$ cat config.mk
export PLATFORM = asap7
export DESIGN_NAME = y_row_addr_gen
export DESIGN_NICKNAME = d
export VERILOG_FILES = /design/src/rtl/y_row_addr_gen.sv
export SDC_FILE = /design/constraint.sdc
export NUM_CORES = 1
export LEC_CHECK = 0
export BUFFER_PORTS_ARGS = -buffer_cell BUFx4_ASAP7_75t_R
export CAP_MARGIN = 10
export CORE_UTILIZATION = 45
export CORNER = TC
export DETAILED_ROUTE_END_ITERATION = 16
export PLACE_DENSITY = 0.82
export SYNTH_ARGS = -nofsm -noshare
export SYNTH_HDL_FRONTEND = slang
export SYNTH_SLANG_ARGS = --single-unit
$ cat constraint.sdc
# times in ps, capacitances in fF
create_clock -name clock -period 720 [get_ports clock]
set_input_delay 36 -clock clock [delete_from_list [all_inputs] [get_ports clock]]
set_output_delay 36 -clock clock [all_outputs]
set_load 1 [all_outputs]
$ cat src/rtl/y_row_addr_gen.sv
// Y-matrix row address generator: row number -> index-line fetch -> burst of NUM_LINES line addresses.
// Latency: request edge T -> mem_rd_en in T+1; mem_rd_valid edge W -> first out_valid in W+1.
// Backpressure: one row in flight; req_ready low until the last beat is accepted; beats hold under out_ready=0.
//
// Ports:
//   clock, reset         rising-edge clock, synchronous active-low reset
//   req_valid/req_ready  row request handshake, req_row = requested row number
//   mem_rd_en/addr       one-cycle index-line read strobe and its address (address held afterwards)
//   mem_rd_valid/data    index-line read return, only looked at while waiting for it
//   out_valid/out_ready  generated address handshake
//   out_addr/last/empty  line address, final beat of the row, row has no data (null pointer)
module y_row_addr_gen #(
  parameter int ROW_W      = 16,
  parameter int ADDR_W     = 11,
  parameter int DATA_W     = 256,
  parameter int ROWS_LOG2  = 4,
  parameter int NUM_LINES  = 2,
  parameter int INDEX_BASE = 0
) (
  input  logic              clock,
  input  logic              reset,
  input  logic              req_valid,
  output logic              req_ready,
  input  logic [ROW_W-1:0]  req_row,
  output logic              mem_rd_en,
  output logic [ADDR_W-1:0] mem_rd_addr,
  input  logic              mem_rd_valid,
  input  logic [DATA_W-1:0] mem_rd_data,
  output logic              out_valid,
  input  logic              out_ready,
  output logic [ADDR_W-1:0] out_addr,
  output logic              out_last,
  output logic              out_empty
);

  localparam int PTR_W  = DATA_W >> ROWS_LOG2;
  localparam int BEAT_W = (NUM_LINES > 1) ? $clog2(NUM_LINES) : 1;
  localparam logic [BEAT_W-1:0] LAST_BEAT = BEAT_W'(NUM_LINES - 1);
  localparam logic [ADDR_W-1:0] NULL_PTR  = '1;

  typedef enum logic [1:0] {IDLE, FETCH, WAIT, EMIT} stateT;

  stateT                state;
  logic [ROWS_LOG2-1:0] selQ;   // pointer slot within the index line
  logic [BEAT_W-1:0]    beatQ;
  logic [BEAT_W-1:0]    beatNext;
  logic [ADDR_W-1:0]    fetchedPtr;

  // Shift the selected pointer field down to bit 0; the size cast keeps only
  // the low ADDR_W bits, which is the pointer as the Y read stage sees it.
  assign fetchedPtr = ADDR_W'(mem_rd_data >> (int'(selQ) * PTR_W));
  assign beatNext   = beatQ + BEAT_W'(1);

  always_ff @(posedge clock) begin
    if (!reset) begin
      state       <= IDLE;
      selQ        <= '0;
      beatQ       <= '0;
      req_ready   <= 1'b1;
      mem_rd_en   <= 1'b0;
      mem_rd_addr <= '1;
      out_valid   <= 1'b0;
      out_addr    <= '1;
      out_last    <= 1'b0;
      out_empty   <= 1'b0;
    end else begin
      case (state)
        IDLE: begin
          if (req_valid && req_ready) begin
            selQ        <= req_row[ROWS_LOG2-1:0];
            req_ready   <= 1'b0;
            mem_rd_en   <= 1'b1;
            mem_rd_addr <= ADDR_W'(INDEX_BASE) + ADDR_W'(req_row >> ROWS_LOG2);
            state       <= FETCH;
          end
        end

        FETCH: begin
          mem_rd_en <= 1'b0;
          state     <= WAIT;
        end

        WAIT: begin
          if (mem_rd_valid) begin
            beatQ     <= '0;
            out_valid <= 1'b1;
            out_addr  <= fetchedPtr;
            // A null pointer collapses the burst to one flagged beat.
            if (fetchedPtr == NULL_PTR) begin
              out_empty <= 1'b1;
              out_last  <= 1'b1;
            end else begin
              out_empty <= 1'b0;
              out_last  <= (LAST_BEAT == '0);
            end
            state <= EMIT;
          end
        end

        EMIT: begin
          if (out_ready) begin
            if (out_last) begin
              out_valid <= 1'b0;
              out_last  <= 1'b0;
              out_empty <= 1'b0;
              req_ready <= 1'b1;
              state     <= IDLE;
            end else begin
              // Wraps modulo 2^ADDR_W; all-ones here is an ordinary address.
              beatQ    <= beatNext;
              out_addr <= out_addr + ADDR_W'(1);
              out_last <= (beatNext == LAST_BEAT);
            end
          end
        end

        default: state <= IDLE;
      endcase
    end
  end

endmodule
======== Word level (Yosys, flattened, before mapping) ========
Cells that the tools add are included.
storage, ports and cells
  register bits after elaboration ......... 34
  output and inout bits ................... 27
  logic and storage cells ................. 63
operators by class
  add/sub/neg operators ................... 2
  equal/unequal tests ..................... 9
  reductions and logical operators ........ 12
  mux-type cells .......................... 29
  shift operators ......................... 1
operators by type and width
  operator                                                                number
  256-bit by 8-bit >> shifter with 11-bit output                          1
  11-bit two-way mux                                                      3
  11-bit case mux with 2 select lines                                     1
  4-bit AND reduction                                                     4
  1-bit two-way mux                                                       14
  1-bit case mux with 2 select lines                                      6
  11-bit by 1-bit adder with 11-bit output (second input constant)        1
  11-bit equality test (second input constant)                            1
  2-bit inequality test (second input constant)                           5
  2-bit two-way mux                                                       4
  2-bit case mux with 4 select lines                                      1
  2-bit nonzero test                                                      3
  2-bit equality test (second input constant)                             2
  2-bit AND reduction                                                     2
  3-bit AND reduction                                                     1
  2-bit by 1-bit equality test with 1-bit output (second input constant)  1
  2-bit zero test                                                         1
  1-bit adder (second input constant)                                     1
  1-bit logical AND                                                       1

======== Longest topological paths before layout ========
Gate-level depths: netlist of run 1.
  word-level depth ........................ 5
  gate-level depth with buffers ........... 10
  depth with buffers taken out ............ 7

======== Worst setup path after synthesis of run 1 ========
OpenSTA, ideal clock, no wires.
  path kind ............................... register -> register
  start point ............................. reg selQ[0]
  end point ............................... reg out_empty
  buffers on the path ..................... 1
  slack ................................... 370.4 ps
  stages on the path, launching flop included .. 9
  data arrival time ....................... 328.6 ps
  data required time ...................... 699.0 ps
  path through ............................ DFFHQNx1 -> INVx1 -> BUFx2 -> OA211x2 -> OA33x2 -> AND2x2 -> OR5x1 -> OR5x1 -> NAND2x1
on the way
  cells in the longest elaborated chain, start to end .. 5
RTL lines
  item                                            RTL line  text
  start: declaration                              44        logic [ROWS_LOG2-1:0] selQ;
  start signal: assignment                        70        selQ <= req_row[ROWS_LOG2-1:0];
  256-bit by 8-bit >> shifter with 11-bit output  51        assign fetchedPtr = ADDR_W'(mem_rd_data >> (int'(selQ) * PTR_W));
  11-bit equality test                            89        if (fetchedPtr == NULL_PTR) begin
  1-bit two-way mux                               89
  1-bit two-way mux                               84        if (mem_rd_valid) begin
  1-bit case mux with 2 select lines              67        case (state)
  end signal: assignment                          65        out_empty <= 1'b0;
  end signal: assignment                          90        out_empty <= 1'b1;
  end signal: assignment                          93        out_empty <= 1'b0;
  end: declaration                                33        output logic out_empty
Every way passes these cells. The select of a mux whose other input is x is not followed.
A chain may end at the register's enable or synchronous reset.

======== Worst setup path after layout of run 1 ========
  start point ............................. reg selQ[1]
  end point ............................... reg out_empty
Same word-level chain as after synthesis.

==> impl_metrics.csv, run 1 <==
group,metric,value,unit
status,status,"finished clean",
sta,whs,12.2,ps
clock_network,cts.repair.resized,0,
sta,setup_viol,0,
power_and_ir_drop,power,0.000263,W
die,rows,40,
power_and_ir_drop,p_seq_share,26.7,%
worst_setup_path,rr_startpoint,"selQ[1]",
sta,relSlewSlack,20.0,%
detailed_routing,drt_first_pass_iters,4,
die,pin_count,304,
cells_and_area,nets,1017,
clock_network,post-cts-setup-buffers,0,
worst_setup_path,cp-startpoint,"selQ[1]",
power_and_ir_drop,p_switching,0.0000843,W
detailed_routing,wire_per_inst,1.98,um
worst_setup_path,reg2reg_slack,248,ps
clock_network,clk_latency,56,ps
yosys,ys_warn_count,1,
detailed_routing,vias,5507,
placed_design,place_congestion,0.577,
yosys,syn_nets,827,
sta,drv_slew,0,
power_and_ir_drop,combPwrFrac,52.4,%
cells_and_area,seq_area,9.96,sq um
power_and_ir_drop,power_frac_clock,20.9,%
die,die_h,13.1,um
sta,fmax,2120,MHz
detailed_routing,antenna_left,0,
yosys,ys_seq_elements,34,
global_routing,grt_overflow,0,
hold_path,min_from,"reset",
sta,period_minus_slack,472,ps
yosys,synth_cells,550,
placed_design,port_buffers,222,
detailed_routing,drt-initial-drc-count,155,
clock_network,cts_tree,"built",
worst_setup_path,path_delay_family,"simple AND/OR/NAND/NOR gates",
worst_setup_path,cp.required,763,ps
power_and_ir_drop,power.density,3380,nW/um^2
worst_setup_path,critPathBufInv,1,
sta,rsz0062_at_grt,"no",
clock_network,cts-root-buf,"BUFx4",
die,dieWidth,13.1,um
die,die_area,170,sq um
hold_path,hold_path.class,"input pin to register",
worst_setup_path,slowest_delay,121,ps
clock_network,clk_pin_slew,24,ps
sta,clock_skew,3.88,ps
clock_network,clockBufferDepth,2,
clock_network,cts_buffers,5,
detailed_routing,wl,1620,um
sta,hold_viol,0,
flow_run,cap_viol_max_count,0,
clock_network,hold_buffers,0,
cells_and_area,layout-drive-gt1-share,52.6,%
worst_setup_path,worst_path_most_repeated_cell,"NAND2x1",
global_routing,grt_max_degree,79,
sta,setup_tns,0,ps
power_and_ir_drop,switching_share,32.1,%
yosys,synth.avg_cell_area,0.0999,sq um
power_and_ir_drop,vdd_drop_max,2.51,mV
worst_setup_path,crit_path_max_fanout,47,
worst_setup_path,slowest_stage,"DFFHQNx3",
clock_network,cts_htree_levels,2,
worst_setup_path,path_class,"register to register",
placed_design,hpwl,1340,um
global_routing,grtUsageTotal,11.5,%
global_routing,grt_pass1_vias,5523,
sta,finalCritPeriodShare,65.6,%
worst_setup_path,crit_path_start_kind,"register",
power_and_ir_drop,leakage,73.7,nW
yosys,synth-seq-area-share,18.0,%
worst_setup_path,path_cells,"BUFx3 -> NAND2x1 -> OA211x2 -> OA33x2 -> AND2x2 -> OR4x1 -> OR5x1 -> NAND2x1",
die,core,119,sq um
detailed_routing,drc,0,
yosys,synth.distinct_cells,27,
worst_setup_path,crit_arrival,515,ps
cells_and_area,multi_input_area,35.5,sq um
cells_and_area,syn_to_final_growth,41.2,%
power_and_ir_drop,internal_power,0.000178,W
clock_network,clock-sinks,34,
cells_and_area,num-fill-cells,662,
global_routing,grt_pass1_wl,2490,um
detailed_routing,via_per_inst,6.71,
sta,worst_slew_pin_slew,256,ps
worst_setup_path,critPathCaptureType,"register",
cells_and_area,n_antenna_cell,0,
yosys,syn_area,55.0,sq um
die,initial_core_util,46.2,%
==> state kept, by name (all words and copies together) (netlist names) <==
register and count:
state 2, req_ready 1, mem_rd_en 1, beatQ 1, out_addr 11, out_valid 1, selQ 4, out_empty 1
mem_rd_addr 11, out_last 1
==> worst register-to-register path: stages, from the launching register on <==
cell	delay (ps)
DFFHQNx3	121
BUFx3	101
NAND2x1	23
OA211x2	37
OA33x2	40
AND2x2	26
OR4x1	38
OR5x1	56
NAND2x1	19
==> power by group through the flow <==
stage               clock network [W]  registers (W)  logic (W)
finish                      0.0000549      0.0000702   0.000138
global route                0.0000566      0.0000707   0.000144
CTS                         0.0000548      0.0000702   0.000137
detailed placement                  0      0.0000725   0.000137
global placement                    0      0.0000723   0.000136
floorplan                           0      0.0000676   0.000104
==> final timing paths <==
kind | to | cells past startpoint
worst min register to register | out_empty | 2
worst max register to register | out_empty | 8
worst max-delay path | out_empty | 8
worst min-delay path | out_addr[9] | 2
==> per-layer routing <==
metal / global-route usage (%) / wire [um] / vias up
M6: 0 / 0 / 0
M3: 21.5 / 709 / 441
M7: 0 / 0 / -
M5: 5.09 / 131 / 2
M1: - / - / 2233
M2: 21.2 / 475 / 2704
M4: 8.88 / 304 / 127
==> cells in the final DEF (no fill, tap or decap), drive strengths merged <==
cell type / synthesis / layout
AO22: 1 / 1
OR3: 8 / 8
AOI211: 2 / 2
OA211: 97 / 97
AND4: 2 / 2
OA33: 18 / 18
AO32: 3 / 3
OA21: 8 / 8
AND2: 11 / 11
BUF: 42 / 233
NOR2: 8 / 8
OR4: 4 / 4
OAI21: 9 / 9
INV: 125 / 125
AND3: 2 / 2
AO21: 29 / 29
NAND2: 117 / 117
AO221: 2 / 2
DFFHQN: 34 / 34
AOI22: 1 / 1
OR2: 21 / 21
AOI21: 2 / 2
OR5: 4 / 4
==> area by class of cell <==
class	instances	area share (%)
multi-input cells	349	45.8
flip-flops and latches	34	12.8
inverters	125	7.05
clock buffers	8	1.63
well taps	80	3.01
repair buffers	225	29.7
==> cell families (layout without fill, tap and decap cells) <==
kind of cell / Yosys count / after routing / share of synthesized area, %
buffers and inverters: 167 / 358 / 17.3
AND/OR/NAND/NOR: 177 / 177 / 28.5
AO/OA/AOI/OAI: 172 / 172 / 36.1
flip-flops: 34 / 34 / 18.0
==> synthesized netlist by cell type (all sizes together) <==
| cell type | count | area, sq um |
|---|---|---|
| OA211 | 97 | 11.3 |
| BUF | 42 | 4.05 |
| AOI211 | 2 | 0.350 |
| DFFHQN | 34 | 9.91 |
| AND3 | 2 | 0.175 |
| OR5 | 4 | 0.467 |
| AND4 | 2 | 0.204 |
| AND2 | 11 | 0.962 |
| OA33 | 18 | 2.62 |
| AO221 | 2 | 0.292 |
| NOR2 | 8 | 0.700 |
| INV | 125 | 5.47 |
| OAI21 | 9 | 1.05 |
| AO32 | 3 | 0.350 |
| AOI21 | 2 | 0.233 |
| AO22 | 1 | 0.131 |
| AO21 | 29 | 2.54 |
| OR4 | 4 | 0.408 |
| AOI22 | 1 | 0.146 |
| OR3 | 8 | 0.700 |
| NAND2 | 117 | 10.2 |
| OR2 | 21 | 1.84 |
| OA21 | 8 | 0.816 |
==> stage by stage <==
| step | util (%) | area, sq um | std cells | setup slack (ps) |
|---|---|---|---|---|
| 2_1_floorplan | - | 55.0 | 550 | 370 |
| 3_3_place_gp | 64.2 | 76.3 | 813 | 259 |
| 3_5_place_dp | 64.2 | 76.3 | 813 | 256 |
| 4_1_cts | 65.2 | 77.6 | 821 | 259 |
| 5_1_grt | 65.2 | 77.6 | 821 | 239 |
| 6_report | 65.2 | 77.6 | 821 | 248 |
Power figures use the tool's default switching activity.
==> inputs of run 2 (changes only) <==
Settings changed: CORE_UTILIZATION 45 to 40, PLACE_DENSITY 0.82 to 0.77.
Clock period 720 ps to 380 ps, I/O delays scaled along.
==> run 2 against run 1 <==
Compared with the run above: final area is 4.5% higher; critical path type unchanged; core utilization is 5.3 points lower; die area is 11% higher; power is 99% higher; fmax is 26% higher; sequential share of layout area is 0.56 points lower; flip-flop and latch count stayed put; critical endpoint is now out_last; non-clock buffer count is 21 higher; combinational power is 110% higher.
==> impl_metrics.csv, run 2 (synthesis results as in run 1) <==
group,metric,value,unit
clock_network,cts-root-buf,"BUFx4",
die,rows,43,
worst_setup_path,worst_path_most_repeated_cell,"OR5x1",
global_routing,grt_pass1_wl,2670,um
status,status,"finished clean",
detailed_routing,antenna_left,0,
detailed_routing,drt_first_pass_iters,4,
die,die_area,188,sq um
clock_network,clockBufferDepth,2,
global_routing,grt_overflow,0,
worst_setup_path,slowest_stage,"DFFHQNx3",
flow_run,cap_viol_max_count,0,
cells_and_area,num-fill-cells,754,
cells_and_area,syn_to_final_growth,47.6,%
clock_network,cts_buffers,5,
detailed_routing,drt-initial-drc-count,170,
worst_setup_path,endpoint,"out_last",
worst_setup_path,rr_startpoint,"selQ[1]",
worst_setup_path,path_cells,"BUFx6f -> BUFx24 -> OA211x2 -> OA33x2 -> AND2x2 -> OR5x1 -> OR5x1 -> NAND2x1",
sta,setup_tns,0,ps
worst_setup_path,crit_path_start_kind,"register",
worst_setup_path,worstReg2RegEnd,"out_last",
cells_and_area,instances_no_fill,848,
cells_and_area,layout-drive-gt1-share,53.9,%
sta,finalCritPeriodShare,98.4,%
die,die_h,13.7,um
sta,rsz0062_at_grt,"no",
sta,worst_slew_pin_slew,126,ps
sta,hold_viol,0,
worst_setup_path,reg2reg_slack,6,ps
worst_setup_path,critPathCaptureType,"register",
sta,whs,11.7,ps
cells_and_area,final_common_cell,"BUFx4",
die,dieWidth,13.7,um
cells_and_area,n_antenna_cell,0,
placed_design,place_congestion,0.580,
power_and_ir_drop,power.density,6450,nW/um^2
cells_and_area,nets,1038,
cells_and_area,reg_top3,"mem_rd_addr: 11 flops, out_addr: 11 flops, selQ: 4 flops",
placed_design,post-place-cells,836,
worst_setup_path,slowest_delay,75,ps
clock_network,cts_htree_levels,2,
worst_setup_path,cp-startpoint,"selQ[1]",
sta,fmax,2670,MHz
detailed_routing,via_per_inst,6.75,
global_routing,grt_pass1_vias,5470,
worst_setup_path,ff2ff_path_depth,8,
die,core,135,sq um
die,pin_count,304,
placed_design,hpwl,1390,um
placed_design,dp_slack,9.99,ps
clock_network,clk_pin_slew,23,ps
worst_setup_path,crit_path_max_fanout,33,
detailed_routing,wl,1730,um
clock_network,clk_latency,55,ps
worst_setup_path,crit_arrival,417,ps
sta,period_minus_slack,374,ps
sta,setup_viol,0,
sta,drv_slew,0,
cells_and_area,most-common-layout-cells,"BUFx4 (227), INVx1 (125), NAND2x1 (117), OA211x2 (97), DFFHQNx1 (32)",
worst_setup_path,path_class,"register to register",
clock_network,cts_tree,"built",
power_and_ir_drop,vdd_drop_max,2.15,mV
worst_setup_path,cp.required,423,ps
detailed_routing,drc,0,
sta,finalWorstSetupSlack,6.01,ps
placed_design,port_buffers,222,
clock_network,clock-sinks,34,
detailed_routing,vias,5727,
detailed_routing,wire_per_inst,2.04,um
power_and_ir_drop,power,0.000523,W
sta,relSlewSlack,60.5,%
global_routing,grt_max_degree,66,
hold_path,hold_path.class,"input pin to register",
global_routing,grtUsageTotal,10.8,%
sta,clock_skew,2.73,ps
die,initial_core_util,40.6,%
power_and_ir_drop,leakage,80.4,nW
[run 2: timing repair]
action,4_1_cts,5_1_grt
endpoints found under the hold margin,7,0
hold buffers,1,0
gates resized for setup,0,10
setup buffers,0,2
endpoints found under the setup margin,0,2
[run 2: where the power goes]
group | leakage (nW) | total, W | internal (W) | switching [W]
Sequential | 7.58 | 0.000126 | 0.000119 | 0.00000779
Clock | 1.76 | 0.000105 | 0.0000656 | 0.0000393
Combinational | 71.1 | 0.000292 | 0.000173 | 0.000119
Total | 80.4 | 0.000523 | 0.000357 | 0.000166
[run 2: how the worst min path moves through the flow]
stage,startpoint,endpoint,cells past startpoint
CTS,req_row[6],mem_rd_addr[2],3
global placement,reset,out_addr[7],2
finish,req_row[6],mem_rd_addr[2],3
floorplan,reset,mem_rd_addr[0],2
global route,req_row[6],mem_rd_addr[2],3
detailed placement,reset,out_addr[6],2
[run 2: cell type report]
type                            instances  area (sq um)  area share, %
Multi-Input combinational cell        349          35.5           43.8
Timing Repair Buffer                  246          26.4           32.5
Sequential cell                        34          9.96           12.3
Inverter                              125          5.47           6.74
Tap cell                               86          2.51           3.09
Clock buffer                            8          1.27           1.56
[run 2: metal layers]
metal	routed length, um	track usage [%]	vias up
M1	-	-	2275
M3	738	19.4	460
M5	125	4.78	0
M7	0	0	-
M6	0	0	0
M4	277	6.99	132
M2	585	22.3	2860
[run 2: metrics by stage]
stage | utilization, % | area, sq um
2_1_floorplan | - | 55.0
3_3_place_gp | 58.1 | 78.7
3_5_place_dp | 58.1 | 78.7
4_1_cts | 59.1 | 80.0
5_1_grt | 59.9 | 81.1
6_report | 59.9 | 81.1
[run 2: critical path: cells and delay by family, from the launching register on]
family                 cells  cell delay [ps]
AOI/OAI and AO/OA          2               74
and+or+nand+nor            4              150
DFF                        1               75
buffers and inverters      2               54
==> inputs of run 3 (changes only) <==
Settings changed: CTS_BUF_LIST set to BUFx16f_ASAP7_75t_R, MAX_ROUTING_LAYER set to M5.
==> run 3 against run 2 <==
Compared with the run above: first-iteration DRC count down 12%; critical path depth decreased by 1; power is 5.2% higher; flip-flop and latch count unchanged; die area did not move; fmax fell by 0.22%; core utilization shrank 0.44 points; largest cell class unchanged; largest power group unchanged.
==> impl_metrics.csv, run 3 (synthesis results as in run 1) <==
group,metric,value,unit
power_and_ir_drop,power.density,6840,nW/um^2
sta,clock_skew,2.61,ps
cells_and_area,syn_to_final_growth,46.5,%
sta,hold_viol,0,
detailed_routing,antenna_left,0,
cells_and_area,nets,1034,
die,die_h,13.7,um
flow_run,cap_viol_max_count,0,
die,dieWidth,13.7,um
worst_setup_path,path_delay_family,"simple AND/OR/NAND/NOR gates",
clock_network,clock-sinks,34,
clock_network,cts_htree_levels,2,
detailed_routing,drt_first_pass_iters,4,
hold_path,hold_path.class,"input pin to register",
global_routing,grt_overflow,0,
clock_network,clockBufferDepth,2,
global_routing,grt_max_degree,66,
die,rows,43,
global_routing,grtUsageTotal,14.1,%
hold_path,hold_depth,2,
worst_setup_path,crit_arrival,400,ps
worst_setup_path,slowest_stage,"DFFHQNx3",
hold_path,min_from,"reset",
cells_and_area,reg_top3,"mem_rd_addr: 11 flops, out_addr: 11 flops, selQ: 4 flops",
die,die_area,188,sq um
worst_setup_path,cp.required,405,ps
cells_and_area,num-fill-cells,764,
die,initial_core_util,40.6,%
power_and_ir_drop,vdd_drop_max,3.03,mV
clock_network,clk_latency,40,ps
detailed_routing,vias,5634,
die,core,135,sq um
worst_setup_path,worst_path_most_repeated_cell,"OR5x1",
clock_network,post-cts-setup-buffers,0,
global_routing,grt_pass1_vias,5421,
worst_setup_path,critPathBufInv,1,
clock_network,cts_buffers,5,
detailed_routing,wl,1700,um
clock_network,cts-root-buf,"BUFx16f",
sta,period_minus_slack,375,ps
cells_and_area,n_antenna_cell,0,
cells_and_area,layout-drive-gt1-share,53.6,%
sta,whs,15.4,ps
detailed_routing,wire_per_inst,2.01,um
cells_and_area,final_common_cell,"BUFx4",
power_and_ir_drop,leakage,79.0,nW
hold_path,min_delay_worst_endpoint,"out_addr[6]",
worst_setup_path,critPathCaptureType,"register",
detailed_routing,drt-initial-drc-count,149,
detailed_routing,via_per_inst,6.68,
clock_network,cts.repair.resized,0,
clock_network,clk_pin_slew,11,ps
status,status,"finished clean",
worst_setup_path,reg2reg_slack,5,ps
placed_design,hpwl,1390,um
detailed_routing,drc,0,
worst_setup_path,ff2ff_path_depth,7,
worst_setup_path,path_cells,"BUFx24 -> OA211x2 -> OA33x2 -> AND2x2 -> OR5x1 -> OR5x1 -> NAND2x1",
die,pin_count,304,
sta,finalCritPeriodShare,98.6,%
worst_setup_path,rr_startpoint,"selQ[1]",
sta,relSlewSlack,60.6,%
sta,rsz0062_at_grt,"no",
sta,drv_slew,0,
worst_setup_path,path_class,"register to register",
worst_setup_path,worstReg2RegEnd,"out_empty",
global_routing,grt_pass1_wl,2650,um
cells_and_area,most-common-layout-cells,"BUFx4 (222), INVx1 (126), NAND2x1 (117), OA211x2 (97), DFFHQNx1 (32)",
sta,setup_viol,0,
sta,worst_slew_pin_slew,126,ps
clock_network,hold_buffers,0,
worst_setup_path,crit_path_start_kind,"register",
sta,setup_tns,0,ps
clock_network,cts_tree,"built",
worst_setup_path,crit_path_max_fanout,65,
sta,fmax,2670,MHz
placed_design,port_buffers,222,
worst_setup_path,slowest_delay,75,ps
placed_design,place_congestion,0.619,
[run 3: worst max-delay path by stage]
stage	startpoint	endpoint	cells past startpoint
2_1_floorplan	selQ[0]	out_empty	8
3_3_place_gp	selQ[1]	out_empty	9
3_5_place_dp	selQ[1]	out_empty	9
4_1_cts	selQ[1]	out_empty	9
5_1_grt	selQ[1]	out_empty	9
6_report	selQ[1]	out_empty	7
[run 3: area by class of cell]
| class | instances | area (sq um) | area share, % |
|---|---|---|---|
| clock inverters | 3 | 0.160 | 0.199 |
| inverters | 125 | 5.47 | 6.79 |
| multi-input cells | 349 | 35.5 | 44.1 |
| clock buffers | 5 | 1.60 | 1.99 |
| repair buffers | 242 | 25.3 | 31.4 |
| well taps | 86 | 2.51 | 3.11 |
| flip-flops and latches | 34 | 9.96 | 12.4 |
[run 3: layer usage]
metal,vias to the layer above,GRT usage (%),routed length (um)
M6,0,-,0
M1,2267,-,-
M5,0,4.56,122
M7,-,-,0
M2,2823,23.5,630
M3,416,19.5,727
M4,128,5.70,217
[run 3: per-stage QoR]
stage	cell area, sq um	cells	setup WS [ps]	power, W	utilization (%)
2_1_floorplan	55.0	550	30.4	0.000325	-
3_3_place_gp	78.7	836	11.5	0.000411	58.2
3_5_place_dp	78.7	836	10.7	0.000414	58.2
4_1_cts	80.5	844	12.8	0.000552	59.5
5_1_grt	80.5	844	5.84	0.000568	59.5
6_report	80.5	844	5.20	0.000551	59.5
[run 3: power breakdown]
| group | switching [W] | total (W) | internal [W] |
|---|---|---|---|
| Clock | 0.0000462 | 0.000139 | 0.0000924 |
| Combinational | 0.000117 | 0.000283 | 0.000166 |
| Sequential | 0.00000796 | 0.000129 | 0.000121 |
| Total | 0.000171 | 0.000551 | 0.000380 |
